--- src/rtl/pad_loader.sv ---
// Loads an 81-pixel (9x9) frame into the interior of an 11x11 zero-padded byte matrix.
// Defining LOAD_CHECKSUM_EN adds a 16-bit running checksum output.
module pad_loader (
    input  logic         clk,
    input  logic         rst,
    input  logic         start,
    input  logic [7:0]   pix_in,
    input  logic         pix_valid,
    output logic         pix_ready,
    output logic [967:0] matrix,
    output logic         busy,
    output logic         done,
    output logic [6:0]   pix_count
`ifdef LOAD_CHECKSUM_EN
    ,
    output logic [15:0]  checksum
`endif
);

    typedef enum logic [1:0] {IDLE, LOAD, DONE} state_t;

    state_t     state;
    logic [3:0] row;
    logic [3:0] col;
    logic [6:0] wr_idx;
    logic       accept;

    always_comb begin
        wr_idx = 7'(row) * 7'd11 + 7'(col);
        accept = pix_valid && pix_ready;
    end

    always_ff @(posedge clk or negedge rst) begin
        if (!rst) begin
            state     <= IDLE;
            matrix    <= '0;
            row       <= 4'd1;
            col       <= 4'd1;
            pix_count <= '0;
            busy      <= 1'b0;
            done      <= 1'b0;
            pix_ready <= 1'b0;
`ifdef LOAD_CHECKSUM_EN
            checksum  <= '0;
`endif
        end else begin
            case (state)
                IDLE, DONE: begin
                    if (start) begin
                        state     <= LOAD;
                        matrix    <= '0;
                        row       <= 4'd1;
                        col       <= 4'd1;
                        pix_count <= '0;
                        busy      <= 1'b1;
                        done      <= 1'b0;
                        pix_ready <= 1'b1;
`ifdef LOAD_CHECKSUM_EN
                        checksum  <= '0;
`endif
                    end
                end
                LOAD: begin
                    if (accept) begin
                        // Only interior bytes are ever written, so the border stays zero.
                        matrix[{wr_idx, 3'b000} +: 8] <= pix_in;
                        pix_count <= pix_count + 7'd1;
`ifdef LOAD_CHECKSUM_EN
                        checksum  <= checksum + {8'h00, pix_in};
`endif
                        if (col == 4'd9) begin
                            col <= 4'd1;
                            row <= row + 4'd1;
                        end else begin
                            col <= col + 4'd1;
                        end
                        if (pix_count == 7'd80) begin
                            state     <= DONE;
                            busy      <= 1'b0;
                            done      <= 1'b1;
                            pix_ready <= 1'b0;
                        end
                    end
                end
                default: begin
                    state     <= IDLE;
                    busy      <= 1'b0;
                    done      <= 1'b0;
                    pix_ready <= 1'b0;
                end
            endcase
        end
    end

endmodule

--- config.mk ---
export PLATFORM = asap7
export DESIGN_NAME = pad_loader
export DESIGN_NICKNAME = d
export VERILOG_FILES = /design/src/rtl/pad_loader.sv
export SDC_FILE = /design/constraint.sdc
export NUM_CORES = 2
export LEC_CHECK = 0
export BUFFER_PORTS_ARGS = -buffer_cell BUFx2_ASAP7_75t_R
export CAP_MARGIN = 10
export CORE_MARGIN = 1
export CORE_UTILIZATION = 58
export CORNER = TC
export CTS_BUF_LIST = BUFx4_ASAP7_75t_R BUFx8_ASAP7_75t_R
export DETAILED_ROUTE_END_ITERATION = 8
export PLACE_DENSITY = 0.93
export REMOVE_ABC_BUFFERS = 1
export SLEW_MARGIN = 20
export SYNTH_ARGS = -nofsm -noshare
export SYNTH_HDL_FRONTEND = slang
export SYNTH_SLANG_ARGS = --single-unit
--- constraint.sdc ---
# times in ps, capacitances in fF
create_clock -name clk -period 905 [get_ports clk]
set_clock_uncertainty 20 [all_clocks]
set_input_delay 45.25 -clock clk [delete_from_list [all_inputs] [get_ports clk]]
set_output_delay 45.25 -clock clk [all_outputs]
set_load 1 [all_outputs]
# Word level (Yosys, flattened, before mapping)
# Index checks and enable logic that the tools add are counted.
# Widths: inputs -> output; s select.
[op_classes]
addsub = 5
n_mul = 1
n_eq_ne = 8
n_shift = 2
n_mux = 26
n_reduce_logical = 7
[op_table]
columns = ["operator", "count"]
rows = [
  ["$mux 968", 2],
  ["$pmux 968 s2", 1],
  ["$bwmux 968", 1],
  ["$shift 8x12->968 const A", 1],
  ["$shiftx 8x12->968", 1],
  ["$mux 4", 5],
  ["$pmux 4 s2", 2],
  ["$mux 7", 2],
  ["$pmux 7 s2", 1],
  ["$neg 10->12", 1],
  ["$add 4x1->4 const B", 2],
  ["$ne 2x2->1 const B", 4],
  ["$add 7x1->7 const B", 1],
  ["$add 7x4->7", 1],
  ["$eq 7x7->1 const B", 1],
  ["$mul 4x4->7 const B", 1],
  ["$mux 1", 6],
  ["$mux 2", 3],
  ["$reduce_and 3->1", 2],
  ["$eq 4x4->1 const B", 1],
  ["$pmux 1 s2", 2],
  ["$pmux 2 s2", 1],
  ["$reduce_and 4->1", 1],
  ["$eq 2x1->1 const B", 1],
  ["5 further kinds", 5],
]
[word_totals]
reg_bits = 987
input_bits = 12
output_inout_bits = 978
wordCells = 56

# Longest topological paths before layout
[logic_depth]
word_depth = 7
depth_mapped = 18
mapped_depth_nobuf = 13

# Worst setup path before layout
# No wires, ideal clock.
[synth_path]
kind = "register -> register"
start = "register row[0]"
end = "register matrix[928]"
setup_ps = 19.0
t_arrival_ps = 687.6
required_time_ps = 866.0
path_slack_ps = 178.4
path_stages_with_launch = 17
n_path_buf = 3
period_less_slack_ps = 726.6
path_cell_list = "DFFASRHQNx1 > BUFx4f > BUFx3 > XNOR2x2 > FAx1 > AND3x1 > FAx1 > INVx1 > FAx1 > BUFx2 > INVx1 > AND2x2 > AND5x1 > AND2x2 > AND5x1 > AND5x1 > AO21x1"
[synth_via]
elab_chain_len = 7
elab_cells_between_ends = 8
cone_classes = "add/sub (2); mul (1); shift (2); mux (3)"
[synth_lines]
columns = ["element", "line_no", "rtl"]
rows = [
  ["start, declared", "23", "logic [3:0] row;"],
  ["start signal, assigned", "73", "row <= row + 4'd1;"],
  ["$mul 4x4->7 (*)", "29", "wr_idx = 7'(row) * 7'd11 + 7'(col);"],
  ["$add 7x4->7 (*)", "29", ""],
  ["$neg 10->12 (*)", "66", "matrix[{wr_idx, 3'b000} +: 8] <= pix_in;"],
  ["$shiftx 8x12->968 or $shift 8x12->968 (tied branches)", "66", ""],
  ["$bwmux 968 (*)", "66", ""],
  ["$mux 968 (*)", "64", "if (accept) begin"],
  ["$pmux 968 s2 (*)", "47", "case (state)"],
  ["end signal, assigned by index", "66", ""],
  ["end, declared", "10", "output logic [967:0] matrix,"],
]
# Every way passes the cells marked *; elsewhere a longest branch is shown, timed or not. The select of a mux whose other input is x is not followed.
# A chain may end at the register's enable or synchronous reset.

# Worst setup path after layout
[layout_path]
start = "register row[2]"
end = "register matrix[201]"
# The elaborated chain is that of the path after synthesis.

==> flow_metrics.env <==
export IMPL_status="finished clean"
export IMPL_cp_cell_sequence="FAx1 -> INVx1 -> FAx1 -> FAx1 -> INVx1 -> FAx1 -> BUFx3 -> NAND2x1 -> OR3x1 -> OR4x1 -> OAI21x1 -> BUFx6f -> BUFx24 -> BUFx16f -> OAI22x1"
export IMPL_tightestPinTransition_ps=294
export IMPL_layout_commonest_cell="INVx1"
export IMPL_cp_depth=15
export IMPL_wl_um=22400
export IMPL_drive_above_1_share_pct=25.0
export IMPL_drv_cap=0
export IMPL_rows=123
export IMPL_ant_nets=0
export IMPL_fp_dieW_um=35.6
export IMPL_critPathTopFamily="adder cells"
export IMPL_cts_htree_levels=3
export IMPL_final_hold_viol_count=0
export IMPL_grt_pass1_vias=46500
export IMPL_r2r_start="row[2]"
export IMPL_crit_arrival_ps=916
export IMPL_pin_count=990
export IMPL_via_per_inst=8.59
export IMPL_start_kind="flop"
export IMPL_setup_tns_final_ps=0
export IMPL_clkSinkCount=985
export IMPL_synth_cell_types=41
export IMPL_yosysSeqAreaShare_pct=57.2
export IMPL_syn2layout_area_growth_pct=21.2
export IMPL_fmax_ghz=1.16
export IMPL_critPathLaunch="row[2]"
export IMPL_grt_overflow=0
export IMPL_initial_core_util_pct=58.7
export IMPL_die_area_um2=1260
export IMPL_reg2reg_slack_ps=43
export IMPL_worstRegToRegCells=15
export IMPL_critPathKind="flop to flop"
export IMPL_slowest_delay_ps=101
export IMPL_clockBufferDepth=3
export IMPL_io_buffer_count=989
export IMPL_syn_inst=4146
export IMPL_nNetsFinal=5971
export IMPL_ys_seq_elements=985
export IMPL_crit_buf_inv=6
export IMPL_peakVddDrop_mv=1.99
export IMPL_gp_congestion=0.629
export IMPL_crit_top_cell="FAx1"
export IMPL_worst_path_max_fanout=32
export IMPL_slew_headroom_pct=7.97
export IMPL_syn_area_um2=653
export IMPL_ctsRootBufferMaster="BUFx8"
export IMPL_finalSetupViolCount=0
export IMPL_hp_class="input pin to async pin"
export IMPL_slowest_stage="DFFASRHQNx1"
export IMPL_syn_area_per_cell_um2=0.157
export IMPL_dp_hpwl_um=15800
export IMPL_worstPathRequired_ps=959
export IMPL_drc_errors=0
export IMPL_route_vias_total=54600
export IMPL_timing_rr_end="matrix[201]"
export IMPL_dp_cells=6125
export IMPL_min_period_ps=862
export IMPL_clk_pin_slew_ps=16
export IMPL_crit_path_end_kind="flop"
export IMPL_die_height_um=35.6
export IMPL_power_density_nw_per_um2=3690
export IMPL_grtUsageTotal_pct=20.3
export IMPL_post_route_period_util_pct=95.2
export IMPL_insertion_delay_ps=102
export IMPL_slew_violations=0
export IMPL_p_leak_uw=0.593
export IMPL_cts_tree="built"
export IMPL_yosysWarnings=1
export IMPL_drtIter0Drc=2441
export IMPL_final_cell_mix="INVx1 (1009), BUFx2 (1003), DFFASRHQNx1 (985), TIEHIx1 (985), OAI22x1 (524)"
export IMPL_core_um2=1110
export IMPL_rsz0062_at_grt="false"
export IMPL_wire_per_inst_um=3.53
export IMPL_num_antenna_cells=0
export IMPL_grt_pass1_wl_um=31000
export IMPL_drt_pass1_iterations=6
export IMPL_fin_util_pct=71.2
export IMPL_grt_max_degree=161
export IMPL_post_layout_nonfiller_instances=6351
export IMPL_cts_buffers=110
export IMPL_crit_end="matrix[201]"
where the power goes:
part           switching [uW]  total [uW]  internal, uW
registers                42.1         835           793
logic                     770        1030           257
clock network             467        1060           592
total                    1280        2920          1640
per-layer routing:
layer	wire length, um	global-route usage, %
M2	5020	42.4
M3	10800	40.7
M4	5300	10.8
M5	1270	6.43
M6	61	0.219
M7	24	0.184
flip-flops by register name, indices dropped and copies added (netlist names):
name / flops
pix_count: 7
matrix: 968
row: 4
col: 4
state: 2
timing repair:
action,CTS,global route
setup buffers,0,0
setup endpoints to repair,0,0
hold endpoints to repair,121,0
hold buffers,16,0
area by class of cell:
cell class,instances,area (um^2)
flip-flops and latches,985,373
fillers,4223,321
clock inverters,22,1.50
multi-input cells,1780,207
inverters,1010,44.2
well taps,308,8.98
tie cells,985,43.1
repair buffers,1082,85.6
clock buffers,179,28.0
cell usage after synthesis (all sizes together):
library cell | instances | share of area (%)
OA21 | 69 | 1.1
AO211 | 4 | 0.14
AO22 | 24 | 0.48
XNOR2 | 10 | 0.25
AND2 | 91 | 1.2
DFFASRHQN | 985 | 57
OAI22 | 524 | 12
OA31 | 3 | 0.10
OAI21 | 93 | 1.7
OR4 | 25 | 0.39
AOI211 | 1 | 0.027
AND5 | 14 | 0.25
AO31 | 3 | 0.11
AOI21 | 10 | 0.18
XOR2 | 4 | 0.098
OA211 | 19 | 0.34
BUF | 370 | 4.4
NAND2 | 62 | 0.89
AND4 | 36 | 0.56
OR2 | 10 | 0.13
AND3 | 160 | 2.1
FA | 5 | 0.16
NOR3 | 16 | 0.39
OR5 | 16 | 0.29
OR3 | 56 | 0.75
OA22 | 1 | 0.022
AO21 | 239 | 3.2
NAND3 | 7 | 0.17
AO32 | 202 | 3.6
TIEHI | 1 | 0.0067
AO221 | 28 | 0.63
INV | 1010 | 6.8
NOR2 | 48 | 0.64
metrics by stage:
| step | hold slack (ps) | setup slack (ps) | total power, uW | area [um^2] |
|---|---|---|---|---|
| after floorplan | -1.42 | -307 | 1520 | 667 |
| after global placement | 37.0 | 85.9 | 1820 | 755 |
| after detailed placement | 37.1 | 76.8 | 1830 | 757 |
| after CTS | 1.07 | 67.8 | 2860 | 788 |
| after global routing | 1.34 | 22.6 | 2970 | 791 |
| final | 6.03 | 43.0 | 2920 | 791 |
worst min-delay path, delay by kind of cell:
family	cells	cell delay, ps
buffers and inverters	5	111
kinds of logic after synthesis:
kind of cell | synth area share, %
buf+inv | 11.2
compound gates | 23.3
flops | 57.2
simple gates | 7.84
xor+xnor | 0.346
fa+ha+maj | 0.156
other cells | 0.00670
worst min path at each step:
stage	from	end	slack, ps
after floorplan	rst	col[0]	-1
after global placement	matrix[696]	matrix[696]	37
after detailed placement	matrix[458]	matrix[458]	37
after CTS	pix_in[6]	matrix[518]	1
after global routing	pix_in[3]	matrix[19]	1
final	rst	matrix[141]	6
Power figures use the tool's default switching activity.
